File: src/rtl/cpu_step_ctrl_pkg.sv
// Shared state encoding for the CPU step/run sequencer.
package cpu_ctrl_pkg;

   localparam int unsigned StateW = 3;

   typedef enum logic [StateW-1:0] {
      StRstHold  = 3'd0,
      StStepWait = 3'd1,
      StStepFire = 3'd2,
      StRun      = 3'd3,
      StHalted   = 3'd4
   } state_e;

endpackage

File: src/rtl/cpu_step_ctrl_if.sv
// Switch/CPU-side signal bundle for cpu_step_ctrl; slave side is the sequencer.
interface cpu_step_ctrl_if #(
   parameter int unsigned CNT_W = 16
);
   import cpu_ctrl_pkg::*;

   logic              sw_step;
   logic              sw_mode;
   logic              halt_req;
   logic              cpu_ce;
   logic              cpu_rst;
   logic              halted;
   logic [StateW-1:0] state_o;
   logic [CNT_W-1:0]  step_count;

   modport master (
      output sw_step, sw_mode, halt_req,
      input  cpu_ce, cpu_rst, halted, state_o, step_count
   );

   modport slave (
      input  sw_step, sw_mode, halt_req,
      output cpu_ce, cpu_rst, halted, state_o, step_count
   );

endinterface

File: src/rtl/sw_debounce.sv
// Two-flop synchronizer followed by a counting debouncer; the stable value
// flips only after DEBOUNCE_CYCLES consecutive differing samples.
module sw_debounce #(
   parameter int unsigned DEBOUNCE_CYCLES = 16
) (
   input  logic clk,
   input  logic rst,
   input  logic din,
   output logic stable
);

   localparam int unsigned CntW = $clog2(DEBOUNCE_CYCLES + 1);

   logic            sync1_q, sync2_q;
   logic            stable_q, stable_d;
   logic [CntW-1:0] cnt_q, cnt_d;

   always_comb begin
      cnt_d    = '0;
      stable_d = stable_q;
      if (sync2_q != stable_q) begin
         // Counter would reach DEBOUNCE_CYCLES on this edge: flip and clear.
         if (cnt_q == CntW'(DEBOUNCE_CYCLES - 1)) begin
            stable_d = sync2_q;
         end else begin
            cnt_d = cnt_q + 1'b1;
         end
      end
   end

   always_ff @(posedge clk or posedge rst) begin
      if (rst) begin
         sync1_q  <= 1'b0;
         sync2_q  <= 1'b0;
         stable_q <= 1'b0;
         cnt_q    <= '0;
      end else begin
         sync1_q  <= din;
         sync2_q  <= sync1_q;
         stable_q <= stable_d;
         cnt_q    <= cnt_d;
      end
   end

   assign stable = stable_q;

endmodule

File: src/rtl/cpu_step_ctrl.sv
// CPU clock-enable/reset sequencer: reset hold, single-step, divided free-run
// and halt. Optional saturating step counter built when STEP_COUNT_EN is defined.
module cpu_step_ctrl
   import cpu_ctrl_pkg::*;
#(
   parameter int unsigned DEBOUNCE_CYCLES = 16,
   parameter int unsigned RUN_DIV         = 4,
   parameter int unsigned RST_CYCLES      = 4,
   parameter int unsigned CNT_W           = 16
) (
   input logic            board_clk,
   input logic            reset,
   cpu_step_ctrl_if.slave bus
);

   localparam int unsigned DivW = (RUN_DIV > 1) ? $clog2(RUN_DIV) : 1;
   localparam int unsigned RstW = (RST_CYCLES > 1) ? $clog2(RST_CYCLES) : 1;

   logic            step_stable, step_stable_q, mode_stable, step_edge;
   state_e          state_q, state_d;
   logic [DivW-1:0] div_q, div_d;
   logic [RstW-1:0] rst_cnt_q, rst_cnt_d;
   logic            cpu_ce_q, cpu_ce_d;
   logic            cpu_rst_q, cpu_rst_d;
   logic            halted_q, halted_d;

   sw_debounce #(
      .DEBOUNCE_CYCLES(DEBOUNCE_CYCLES)
   ) u_step_db (
      .clk    (board_clk),
      .rst    (reset),
      .din    (bus.sw_step),
      .stable (step_stable)
   );

   sw_debounce #(
      .DEBOUNCE_CYCLES(DEBOUNCE_CYCLES)
   ) u_mode_db (
      .clk    (board_clk),
      .rst    (reset),
      .din    (bus.sw_mode),
      .stable (mode_stable)
   );

   assign step_edge = step_stable & ~step_stable_q;

   always_comb begin
      state_d   = state_q;
      rst_cnt_d = rst_cnt_q;
      div_d     = '0;
      // halt_req is only meaningful while the CPU is actually executing a cycle
      if (cpu_ce_q && bus.halt_req) begin
         state_d = StHalted;
      end else begin
         case (state_q)
            StRstHold: begin
               if (rst_cnt_q == RstW'(RST_CYCLES - 1)) begin
                  state_d = mode_stable ? StRun : StStepWait;
               end else begin
                  rst_cnt_d = rst_cnt_q + 1'b1;
               end
            end
            StStepWait: begin
               if (mode_stable) begin
                  state_d = StRun;
               end else if (step_edge) begin
                  state_d = StStepFire;
               end
            end
            StStepFire: begin
               state_d = mode_stable ? StRun : StStepWait;
            end
            StRun: begin
               if (!mode_stable) begin
                  state_d = StStepWait;
               end else begin
                  div_d = (div_q == DivW'(RUN_DIV - 1)) ? '0 : div_q + 1'b1;
               end
            end
            StHalted: begin
               state_d = StHalted;
            end
            default: begin
               state_d = StRstHold;
            end
         endcase
      end
   end

   // Outputs are registered from the next state so they align with state_o.
   always_comb begin
      cpu_ce_d  = (state_d == StStepFire) ||
                  ((state_q == StRun) && (state_d == StRun) &&
                   (div_q == DivW'(RUN_DIV - 1)));
      cpu_rst_d = (state_d == StRstHold);
      halted_d  = (state_d == StHalted);
   end

   always_ff @(posedge board_clk or posedge reset) begin
      if (reset) begin
         state_q       <= StRstHold;
         rst_cnt_q     <= '0;
         div_q         <= '0;
         step_stable_q <= 1'b0;
         cpu_ce_q      <= 1'b0;
         cpu_rst_q     <= 1'b1;
         halted_q      <= 1'b0;
      end else begin
         state_q       <= state_d;
         rst_cnt_q     <= rst_cnt_d;
         div_q         <= div_d;
         step_stable_q <= step_stable;
         cpu_ce_q      <= cpu_ce_d;
         cpu_rst_q     <= cpu_rst_d;
         halted_q      <= halted_d;
      end
   end

   assign bus.cpu_ce  = cpu_ce_q;
   assign bus.cpu_rst = cpu_rst_q;
   assign bus.halted  = halted_q;
   assign bus.state_o = state_q;

`ifdef STEP_COUNT_EN
   logic [CNT_W-1:0] step_cnt_q;

   always_ff @(posedge board_clk or posedge reset) begin
      if (reset) begin
         step_cnt_q <= '0;
      end else if (cpu_ce_q && (step_cnt_q != {CNT_W{1'b1}})) begin
         step_cnt_q <= step_cnt_q + 1'b1;
      end
   end

   assign bus.step_count = step_cnt_q;
`else
   assign bus.step_count = '0;
`endif

endmodule

File: src/flat_wrapper.sv
// flat-port wrapper written by rule: the top's interface ports become plain ports
module cpu_step_ctrl_flat import cpu_ctrl_pkg::*;
#(
   parameter int unsigned DEBOUNCE_CYCLES = 16,
   parameter int unsigned RUN_DIV         = 4,
   parameter int unsigned RST_CYCLES      = 4,
   parameter int unsigned CNT_W           = 16
)
  (board_clk, reset, bus_sw_step, bus_sw_mode, bus_halt_req, bus_cpu_ce, bus_cpu_rst, bus_halted, bus_state_o, bus_step_count);
  cpu_step_ctrl_if #(.CNT_W(CNT_W)) bus_i ();
  input logic board_clk;
  input logic reset;
  input wire logic [$bits(bus_i.sw_step)-1:0] bus_sw_step;
  input wire logic [$bits(bus_i.sw_mode)-1:0] bus_sw_mode;
  input wire logic [$bits(bus_i.halt_req)-1:0] bus_halt_req;
  output wire logic [$bits(bus_i.cpu_ce)-1:0] bus_cpu_ce;
  output wire logic [$bits(bus_i.cpu_rst)-1:0] bus_cpu_rst;
  output wire logic [$bits(bus_i.halted)-1:0] bus_halted;
  output wire logic [$bits(bus_i.state_o)-1:0] bus_state_o;
  output wire logic [$bits(bus_i.step_count)-1:0] bus_step_count;
  assign bus_i.sw_step = bus_sw_step;
  assign bus_i.sw_mode = bus_sw_mode;
  assign bus_i.halt_req = bus_halt_req;
  assign bus_cpu_ce = bus_i.cpu_ce;
  assign bus_cpu_rst = bus_i.cpu_rst;
  assign bus_halted = bus_i.halted;
  assign bus_state_o = bus_i.state_o;
  assign bus_step_count = bus_i.step_count;
  cpu_step_ctrl #(.DEBOUNCE_CYCLES(DEBOUNCE_CYCLES), .RUN_DIV(RUN_DIV), .RST_CYCLES(RST_CYCLES), .CNT_W(CNT_W)) u_core (.board_clk(board_clk), .reset(reset), .bus(bus_i));
endmodule
File: config.mk
export PLATFORM = ihp-sg13g2
export DESIGN_NAME = cpu_step_ctrl_flat
export DESIGN_NICKNAME = d
export VERILOG_FILES = /design/src/rtl/cpu_step_ctrl_pkg.sv /design/src/rtl/cpu_step_ctrl_if.sv /design/src/rtl/sw_debounce.sv /design/src/rtl/cpu_step_ctrl.sv /design/src/flat_wrapper.sv
export SDC_FILE = /design/constraint.sdc
export NUM_CORES = 1
export LEC_CHECK = 0
export ABC_AREA = 1
export ABC_CLOCK_PERIOD_IN_PS = 1600
export BUFFER_PORTS_ARGS = -buffer_cell sg13g2_buf_2
export CORE_UTILIZATION = 45
export DETAILED_ROUTE_END_ITERATION = 16
export GPL_ROUTABILITY_DRIVEN = 0
export PLACE_DENSITY = 0.7
export SYNTH_ARGS = -nofsm -noshare
export SYNTH_HDL_FRONTEND = slang
export SYNTH_SLANG_ARGS = --single-unit
File: constraint.sdc
create_clock -name board_clk -period 1.6 [get_ports board_clk]
set_clock_uncertainty 0.2 [all_clocks]
set_input_delay 0.32 -clock board_clk [delete_from_list [all_inputs] [get_ports board_clk]]
set_output_delay 0.32 -clock board_clk [all_outputs]
set_load 0.01 [all_outputs]
==> metrics.yaml, run 1 <==
timing:
  max_freq_ghz: 0.903
  worst_pin_slew_ns: 0.211
  drv_slew: 0
  fin_setup_tns_ns: 0
  relSlewSlack: 0.916
  finalHoldViolCount: 0
  period_share: 0.692
  setup_ws_ns: 0.493
  final-setup-viol-count: 0
  fanout_violations: 0
  rsz0062_at_grt: "false"
  fin_crit_ns: 1.11
pwr:
  vdd_drop_max_uv: 2890
  power.total_mw: 1.11
  p_per_area_nw_per_um2: 489
  leakagePower_nw: 140
drt:
  drtIter0Drc: 42
  wl_per_cell_um: 20.2
  num_vias: 733
  viasPerCell: 5.35
  antenna_left: 0
  wl_mm: 2.76
  drtPass1Iterations: 4
  drc_errors: 0
setup_path:
  reg2reg_to: "u_core.bus.cpu_ce$_DFF_PP0_"
  reg2reg_depth: 5
  end_kind: "output port"
  reg2reg_setup_slack_ns: 0.59
  worst-path-buf-inv: 1
  cp_slowest_stage_delay_ns: 0.27
  cp_top_family: "flip-flops"
  path_depth: 1
  rr_startpoint: "u_core.bus.state_o[0]$_DFF_PP0_"
  crit_required_ns: 1.08
  start_kind: "flop"
  path_cells: "buf_2"
  startpoint: "u_core.bus.state_o[1]$_DFF_PP0_"
  critPathSlowestCell: "dfrbpq_1"
  path_max_fanout: 5
  crit_type: "flop to output port"
  crit_path_end: "bus_state_o[1]"
  cp_data_arrival_time_ns: 0.59
clock_network:
  cts_made_buffers: 5
  htreeDepth: 2
  post_cts_resized: 0
  clk_latency_ns: 0.20
  cts.sinks: 26
  clock_path_buffers: 2
  root_buffer: "buf_2"
  clk_pin_slew_ns: 0.08
  cts_tree: "done"
global_routing:
  grt_first_pass_wirelength_mm: 4.70
  grt_max_degree: 9
  antenna_found_initial: 0
  grt_remaining_overflow: 0
  grt_usage: 0.0402
  grt_pass1_vias: 782
yosys:
  synthCells: 117
  ys_ff_latch: 26
  synth_compound_area_frac: 0.0437
  synth_area_leaders: "dfrbpq_1 61%, buf_1 5.9%, nand2_2 3.7%"
  netlist.area_leader.share: 0.613
  synth_top_area_cell: "dfrbpq_1"
  yosysMostFrequentCell: "dfrbpq_1"
  synth_comb_area_leader: "simple AND/OR/NAND/NOR gates"
  ys_seq_area_frac: 0.613
  synth_xor_area_frac: 0.0140
  syn-cell-area_um2: 2080
  synth_commonest_cells: "26 x dfrbpq_1, 17 x buf_1, 10 x inv_1, 9 x nor2_1, 7 x nand2_2"
  synth_cell_type_count: 22
  ys.flop_type: "dfrbpq_1"
  synth_warnings: 1
  synthSimpleGateAreaFrac: 0.203
  syn_avg_cell_area_um2: 17.8
  synth_mux_area_frac: 0.0175
place:
  dp_hpwl_mm: 2.24
  pre_cts_slack_ns: 0.428
  io_buffer_count: 10
  dp.cells: 128
floorplanning:
  die_h_um: 103
  fp.dieArea_um2: 10600
  well_tap_count: 0
  die_w_um: 103
  initial_core_util: 0.478
  io_pins: 27
  rows: 17
  core-area_um2: 4350
run_status:
  status: "completed"
layout:
  fin_util: 0.521
  area_delta_synth_final_pct: 9.00
  fin_cells: 137
  drive_above_1_share: 0.241
  nNetsFinal: 142
  n_antenna_cell: 0
hold_path:
  min-delay-start: "u_core.u_mode_db.sync1_q$_DFF_PP0_"
  worstHoldPathCells: 0
  min_path_type: "flop to flop"
job:
  max_cap_violations: 0
==> metrics by stage <==
stage	hold slack, ns	instance area, um2
2_1_floorplan	-0.0164	2190
3_3_place_gp	-0.0151	2180
3_5_place_dp	-0.0158	2180
4_1_cts	0.00947	2260
5_1_grt	0.0246	2260
6_report	0.00868	2260
==> placed cells by master (no fill, tap or decap), types with 3 or more instances in the layout <==
cell type | synthesis | final
nand2_2 | 7 | 7
nand3_1 | 4 | 4
dfrbpq_1 | 26 | 26
nor2_1 | 9 | 9
o21ai_1 | 5 | 5
buf_2 | 0 | 15
nand2_1 | 6 | 6
a21oi_1 | 5 | 5
tielo | 1 | 16
inv_2 | 4 | 4
nor3_2 | 3 | 3
nor3_1 | 3 | 3
inv_1 | 10 | 12
buf_1 | 17 | 3
nor2b_1 | 4 | 4
==> kinds of logic (layout without fill, tap and decap cells) <==
kind of cell	Yosys count	count (layout)
buffers and inverters	32	37
XOR/XNOR	2	2
flip-flops	26	26
multiplexers	2	2
AND/OR/NAND/NOR	44	44
AO/OA/AOI/OAI	10	10
other	1	16
==> per-layer routing <==
metal   routed length (um)  global-route usage  vias to the layer above
Metal2                1500              0.0997                      318
Metal5                   0                   0                        -
Metal3                1230              0.0655                       18
Metal4                  35                   0                        0
Metal1                   -                   -                      397
==> flip-flops by register name, indices dropped and copies added (netlist names), 2 cells and up <==
register / flops
u_core.bus.state_o: 2
u_core.div_q: 2
u_core.rst_cnt_q: 2
u_core.u_mode_db.cnt_q: 5
u_core.u_step_db.cnt_q: 5
==> layout make-up <==
type	instances	area (um2)
inverters	15	94.3
fillers	243	2080
multi-input cells	58	579
clock buffers	5	45.4
clock inverters	2	10.9
flip-flops and latches	26	1270
repair buffers	15	145
tie cells	16	116
==> power breakdown <==
group / internal [mW] / switching [mW]
Combinational: 0.0111 / 0.0250
Clock: 0.0665 / 0.123
Sequential: 0.876 / 0.00584
Total: 0.953 / 0.153
==> worst min path at each step <==
stage,to,slack [ns]
floorplan,u_core.u_mode_db.sync2_q$_DFF_PP0_,-0.02
global placement,u_core.u_step_db.sync2_q$_DFF_PP0_,-0.02
detailed placement,u_core.u_mode_db.sync2_q$_DFF_PP0_,-0.02
CTS,u_core.u_mode_db.sync2_q$_DFF_PP0_,0.009
global route,u_core.u_mode_db.sync2_q$_DFF_PP0_,0.02
finish,u_core.u_mode_db.sync2_q$_DFF_PP0_,0.009
==> what timing repair did <==
action / 4_1_cts / 5_1_grt
hold buffers: 2 / 0
setup buffers: 0 / 0
endpoints found under the hold margin: 2 / 0
Note: power is estimated with default switching activity, not from simulation.
==> run 2, diff against run 1 <==
--- a/config.mk
+++ b/config.mk
@@ -5,13 +5,13 @@
 export SDC_FILE = /design/constraint.sdc
 export NUM_CORES = 1
 export LEC_CHECK = 0
-export ABC_AREA = 1
-export ABC_CLOCK_PERIOD_IN_PS = 1600
+export ABC_AREA = 0
+export ABC_CLOCK_PERIOD_IN_PS = 890
 export BUFFER_PORTS_ARGS = -buffer_cell sg13g2_buf_2
 export CORE_UTILIZATION = 45
 export DETAILED_ROUTE_END_ITERATION = 16
 export GPL_ROUTABILITY_DRIVEN = 0
-export PLACE_DENSITY = 0.7
+export PLACE_DENSITY = 0.73
 export SYNTH_ARGS = -nofsm -noshare
 export SYNTH_HDL_FRONTEND = slang
 export SYNTH_SLANG_ARGS = --single-unit
==> constraint.sdc (replaced) <==
create_clock -name board_clk -period 0.89 [get_ports board_clk]
set_clock_uncertainty 0.2 [all_clocks]
set_input_delay 0.178 -clock board_clk [delete_from_list [all_inputs] [get_ports board_clk]]
set_output_delay 0.178 -clock board_clk [all_outputs]
set_load 0.01 [all_outputs]
==> run 2 against run 1 <==
  * The run now ends with hold timing, setup timing unresolved
  * Global-route usage grew 0.51 points
  * Critical path depth grew 3
  * Sequential power grew 86%
  * Worst hold slack lost 0.024 ns
  * Wire length grew 27%
  * Synthesized cell count shrank 7.7%
  * Final area grew 27%
  * Largest power group unchanged
  * First-iteration DRC count grew 2.4%
  * Critical endpoint is now u_core.rst_cnt_q[0]$_DFFE_PP0P_
  * Die area shrank 0.86%
==> metrics.yaml, run 2 <==
timing:
  period_share: 1.11
  worst_pin_slew_ns: 0.198
  drv_slew: 0
  rsz0062_at_grt: "true"
  final-setup-viol-count: 18
  max_freq_ghz: 1.01
  relSlewSlack: 0.921
  hold-worst-slack_ns: -0.0158
  fanout_violations: 0
  fin_crit_ns: 0.987
  fin_setup_tns_ns: -0.899
  setup_ws_ns: -0.0974
  finalHoldViolCount: 1
pwr:
  power.total_mw: 2.18
  leakagePower_nw: 118
  vdd_drop_max_uv: 4240
  p_per_area_nw_per_um2: 755
layout:
  multi_input_area_um2: 659
  fillers: 191
  largestRegisters: "u_core.u_mode_db.cnt_q: 5 flops, u_core.u_step_db.cnt_q: 5 flops"
  postLayoutCellArea_um2: 2880
  n_antenna_cell: 0
  area_delta_synth_final_pct: 40.6
  final_cell_mix: "18 x buf_1, 18 x dfrbpq_1, 17 x buf_2"
  nNetsFinal: 168
  seqCellArea_um2: 1290
  drive_above_1_share: 0.325
yosys:
  yosysMostFrequentCell: "dfrbpq_1"
  ys_ff_latch: 26
  syn-cell-area_um2: 2050
  synth_top_area_cell: "dfrbpq_1"
  syn_avg_cell_area_um2: 19.0
  ys.flop_type: "dfrbpq_1"
  synth_commonest_cells: "26 x dfrbpq_1, 17 x buf_1, 13 x nor2_1, 5 x and2_1, 5 x xor2_1"
  synth_area_leaders: "dfrbpq_1 62%, buf_1 6.0%, nor2_1 4.6%"
  synth_warnings: 1
  ys_seq_area_frac: 0.621
  synth_cell_type_count: 26
  synthCells: 108
  netlist.area_leader.share: 0.621
floorplanning:
  well_tap_count: 0
  fp.dieArea_um2: 10500
  die_h_um: 103
  die_w_um: 103
  rows: 17
  initial_core_util: 0.475
  core-area_um2: 4320
  io_pins: 27
global_routing:
  grt_remaining_overflow: 0
  grt_pass1_vias: 828
  grt_usage: 0.0453
  grt_max_degree: 9
  antenna_found_initial: 0
  grt_first_pass_wirelength_mm: 5.15
drt:
  drtIter0Drc: 43
  wl_metal4_um: 68
  antenna_left: 0
  wl_metal3_mm: 1.30
  wl_mm: 3.50
  drtPass1Iterations: 3
  drc_errors: 0
  num_vias: 824
  wl_per_cell_um: 21.5
  wl_metal2_mm: 2.13
  viasPerCell: 5.06
setup_path:
  critPathSlowestCell: "dfrbpq_2"
  worst-path-buf-inv: 1
  start_kind: "flop"
  cp_top_family: "simple AND/OR/NAND/NOR gates"
  crit_type: "flop to flop"
  cp_data_arrival_time_ns: 0.89
  path_max_fanout: 5
  crit_required_ns: 0.79
  end_kind: "flop"
  cp_slowest_stage_delay_ns: 0.21
  path_cells: "buf_1, or2_2, nor2_2, mux2_1"
clock_network:
  htreeDepth: 2
  cts_made_buffers: 5
  clk_pin_slew_ns: 0.08
  cts.sinks: 26
  clk_latency_ns: 0.21
  cts_tree: "done"
  root_buffer: "buf_2"
  hold_buffers: 2
  clock_path_buffers: 2
place:
  pre_cts_slack_ns: -0.0593
  dp_hpwl_mm: 2.26
  place_area_um2: 2320
  io_buffer_count: 10
hold_path:
  min_path_type: "input port to flop"
run_status:
  status: "complete, but fails checks"
  violations: "hold timing, setup timing"
job:
  max_cap_violations: 0
[run 2: cell types whose count changed after synthesis, moves of 4 or more]
cell,before,now
nor2_1,9,13
inv_1,10,4
and2_1,0,5
nand2_2,7,0
inv_2,4,0
xnor2_1,0,4
[run 2: what timing repair did]
action	CTS	global route
pin swaps	10	14
setup buffers	9	10
resized for setup	17	24
hold endpoints to repair	4	2
gates cloned	0	0
setup endpoints to repair	14	25
[run 2: metal layers]
metal / share of wire / up-vias / global-route usage
Metal5: 0 / - / 0
Metal2: 0.61 / 355 / 0.126
Metal4: 0.019 / 0 / 0.000464
Metal3: 0.37 / 16 / 0.0637
Metal1: - / 453 / -
[run 2: report_power, final]
group	switching [mW]	total, mW	internal, mW
Combinational	0.0848	0.168	0.0835
Clock	0.245	0.365	0.120
Sequential	0.0253	1.64	1.62
Total	0.355	2.18	1.82
[run 2: metrics by stage]
step / cells / hold slack (ns) / util
after CTS: 154 / -0.0306 / 0.603
after global placement: 136 / -0.0156 / 0.537
final: 163 / -0.0158 / 0.668
after detailed placement: 136 / -0.0158 / 0.537
after floorplan: 123 / -0.0164 / -
after global routing: 163 / -0.0139 / 0.668
[run 2: worst paths after layout]
kind                                                        to  slack (ns)  depth (start not counted)                          startpoint
setup / recovery               u_core.rst_cnt_q[0]$_DFFE_PP0P_        -0.1                          4     u_core.bus.state_o[0]$_DFF_PP0_
hold / removal                    u_core.bus.cpu_rst$_DFF_PP1_       -0.02                          3                        bus_halt_req
setup reg to reg               u_core.rst_cnt_q[0]$_DFFE_PP0P_        -0.1                          4     u_core.bus.state_o[0]$_DFF_PP0_
hold reg to reg             u_core.u_mode_db.sync2_q$_DFF_PP0_           0                          0  u_core.u_mode_db.sync1_q$_DFF_PP0_
max in group asynchronous  u_core.u_mode_db.cnt_q[1]$_DFF_PP0_        0.28                          3                               reset
min in group asynchronous   u_core.u_step_db.sync1_q$_DFF_PP0_        0.05                          2                               reset
[run 2: layout make-up]
type	count	share of cell area
Clock buffer	5	0.0157
Clock inverter	2	0.00378
Inverter	4	0.00818
Multi-Input combinational cell	60	0.228
Sequential cell	26	0.447
Tie cell	16	0.0403
Timing Repair Buffer	50	0.257
[run 2: logic make-up after synthesis]
kind of cell,Yosys count,synth area share
AND/OR/NAND/NOR,41,0.179
other,1,0.00354
XOR/XNOR,9,0.0637
AO/OA/AOI/OAI,7,0.0354
buffers and inverters,21,0.0708
flip-flops,26,0.621
multiplexers,3,0.0265
[run 2: worst register-to-register path: cells and delay by family (launching register included)]
kind / cells / stage delay [ns]
buffers and inverters: 1 / 0.07
DFF: 1 / 0.21
muxes: 1 / 0.16
and+or+nand+nor: 2 / 0.24
==> run 3, diff against run 2 <==
--- a/config.mk
+++ b/config.mk
@@ -8,10 +8,12 @@
 export ABC_AREA = 0
 export ABC_CLOCK_PERIOD_IN_PS = 890
 export BUFFER_PORTS_ARGS = -buffer_cell sg13g2_buf_2
-export CORE_UTILIZATION = 45
+export CELL_PAD_IN_SITES_DETAIL_PLACEMENT = 0
+export CELL_PAD_IN_SITES_GLOBAL_PLACEMENT = 1
+export CORE_UTILIZATION = 38
 export DETAILED_ROUTE_END_ITERATION = 16
 export GPL_ROUTABILITY_DRIVEN = 0
-export PLACE_DENSITY = 0.73
+export PLACE_DENSITY_LB_ADDON = 0.1
 export SYNTH_ARGS = -nofsm -noshare
 export SYNTH_HDL_FRONTEND = slang
 export SYNTH_SLANG_ARGS = --single-unit
==> run 3 against run 2 <==
  * The flow finishes with violations (setup timing)
  * Final area shrank 3.0%
  * Register-to-register slack gained 0.06 ns
  * Final cell count grew 2.5%
  * Sequential share of layout area grew 1.2 points
  * Global-route usage shrank 0.58 points
  * Flip-flop and latch count is the same
  * Critical path type is now flop to output port
==> metrics.yaml, run 3 (synthesis results as in run 2) <==
run_status:
  status: "complete, but fails checks"
  violations: "setup timing"
layout:
  final_cell_mix: "22 x buf_1, 21 x dfrbpq_1, 17 x buf_2"
  drive_above_1_share: 0.281
  fin_cells: 167
  largestRegisters: "u_core.u_mode_db.cnt_q: 5 flops, u_core.u_step_db.cnt_q: 5 flops"
  fin_util: 0.534
  seqCellArea_um2: 1280
  area_delta_synth_final_pct: 36.5
  final_common_cell: "buf_1"
  postLayoutCellArea_um2: 2800
  nNetsFinal: 171
  multi_input_area_um2: 653
  n_antenna_cell: 0
  fillers: 298
drt:
  drc_errors: 0
  drtIter0Drc: 20
  wl_per_cell_um: 19.5
  num_vias: 801
  wl_mm: 3.26
  viasPerCell: 4.80
  antenna_left: 0
  drtPass1Iterations: 3
setup_path:
  path_max_fanout: 4
  end_kind: "output port"
  reg2reg_setup_slack_ns: -0.04
  crit_required_ns: 0.51
  cp_data_arrival_time_ns: 0.55
  crit_type: "flop to output port"
  start_kind: "flop"
pwr:
  leakagePower_nw: 169
  p_per_area_nw_per_um2: 827
  power.total_mw: 2.31
  vdd_drop_max_uv: 3820
global_routing:
  grt_util_metal4: 0
  grt_max_degree: 9
  antenna_found_initial: 0
  busiest_layer: "Metal2"
  grt_usage: 0.0396
  grt_pass1_vias: 848
  use_metal3: 0.0641
  grtUsagemetal2: 0.0988
  grt_first_pass_wirelength_mm: 5.15
  grt_remaining_overflow: 0
place:
  io_buffer_count: 10
  pre_cts_slack_ns: -0.0586
  dp.cells: 142
  place_area_um2: 2360
  dp_hpwl_mm: 2.32
floorplanning:
  die_h_um: 108
  rows: 19
  die_w_um: 108
  initial_core_util: 0.391
  fp.dieArea_um2: 11800
  core-area_um2: 5240
  well_tap_count: 0
  io_pins: 27
clock_network:
  clk_latency_ns: 0.20
  cts.sinks: 26
  htreeDepth: 2
  cts_tree: "done"
  cts_made_buffers: 5
  clk_pin_slew_ns: 0.05
  root_buffer: "buf_4"
  clock_path_buffers: 2
hold_path:
  min_path_type: "input port to flop"
timing:
  period_share: 1.05
  max_freq_ghz: 1.08
  worst_pin_slew_ns: 0.127
  setup_ws_ns: -0.0402
  drv_slew: 0
  finalHoldViolCount: 0
  fin_crit_ns: 0.930
  hold-worst-slack_ns: 0.0401
  final-setup-viol-count: 11
  relSlewSlack: 0.949
  rsz0062_at_grt: "true"
  fanout_violations: 0
  fin_setup_tns_ns: -0.320
job:
  max_cap_violations: 0
==> run 3: layout make-up <==
cell class	count	share of cell area
clock buffers	6	0.0285
clock inverters	2	0.00389
inverters	4	0.00843
multi-input cells	60	0.233
flip-flops and latches	26	0.458
tie cells	16	0.0415
repair buffers	53	0.226
==> run 3: per-layer routing <==
layer	up-vias	share of wire	wire length, um
Metal1	459	-	-
Metal2	342	0.59	1920
Metal3	0	0.41	1340
Metal4	0	0	0
Metal5	-	0	0
==> run 3: timing repair <==
| action | CTS | global route |
|---|---|---|
| pin swaps | 5 | 11 |
| hold buffers | 4 | 0 |
| gates resized for setup | 8 | 17 |
| setup buffers | 4 | 9 |
| hold endpoints to repair | 4 | 0 |
| endpoints found under the setup margin | 13 | 24 |
==> run 3: path summary, 6_finish.rpt <==
path | start | end | cells past startpoint
worst min-delay path | bus_halt_req | u_core.bus.cpu_rst$_DFF_PP1_ | 4
worst max register to register | u_core.bus.state_o[1]$_DFF_PP0_ | u_core.rst_cnt_q[0]$_DFFE_PP0P_ | 3
min in group asynchronous | reset | u_core.u_step_db.sync1_q$_DFF_PP0_ | 2
worst min register to register | u_core.div_q[0]$_DFF_PP0_ | u_core.div_q[0]$_DFF_PP0_ | 1
max in group asynchronous | reset | u_core.u_mode_db.cnt_q[4]$_DFF_PP0_ | 3
worst max-delay path | u_core.bus.halted$_DFF_PP0_ | bus_halted | 2
==> run 3: worst max-delay path, cell delays in order (launching register included) <==
cell,delay (ns)
dfrbpq_2,0.20
buf_2,0.08
buf_8,0.07
==> run 3: power by group <==
| part | internal (mW) | total (mW) | switching [mW] |
|---|---|---|---|
| registers | 1.62 | 1.65 | 0.0242 |
| clock network | 0.227 | 0.484 | 0.257 |
| logic | 0.0885 | 0.180 | 0.0911 |
| total | 1.94 | 2.31 | 0.372 |
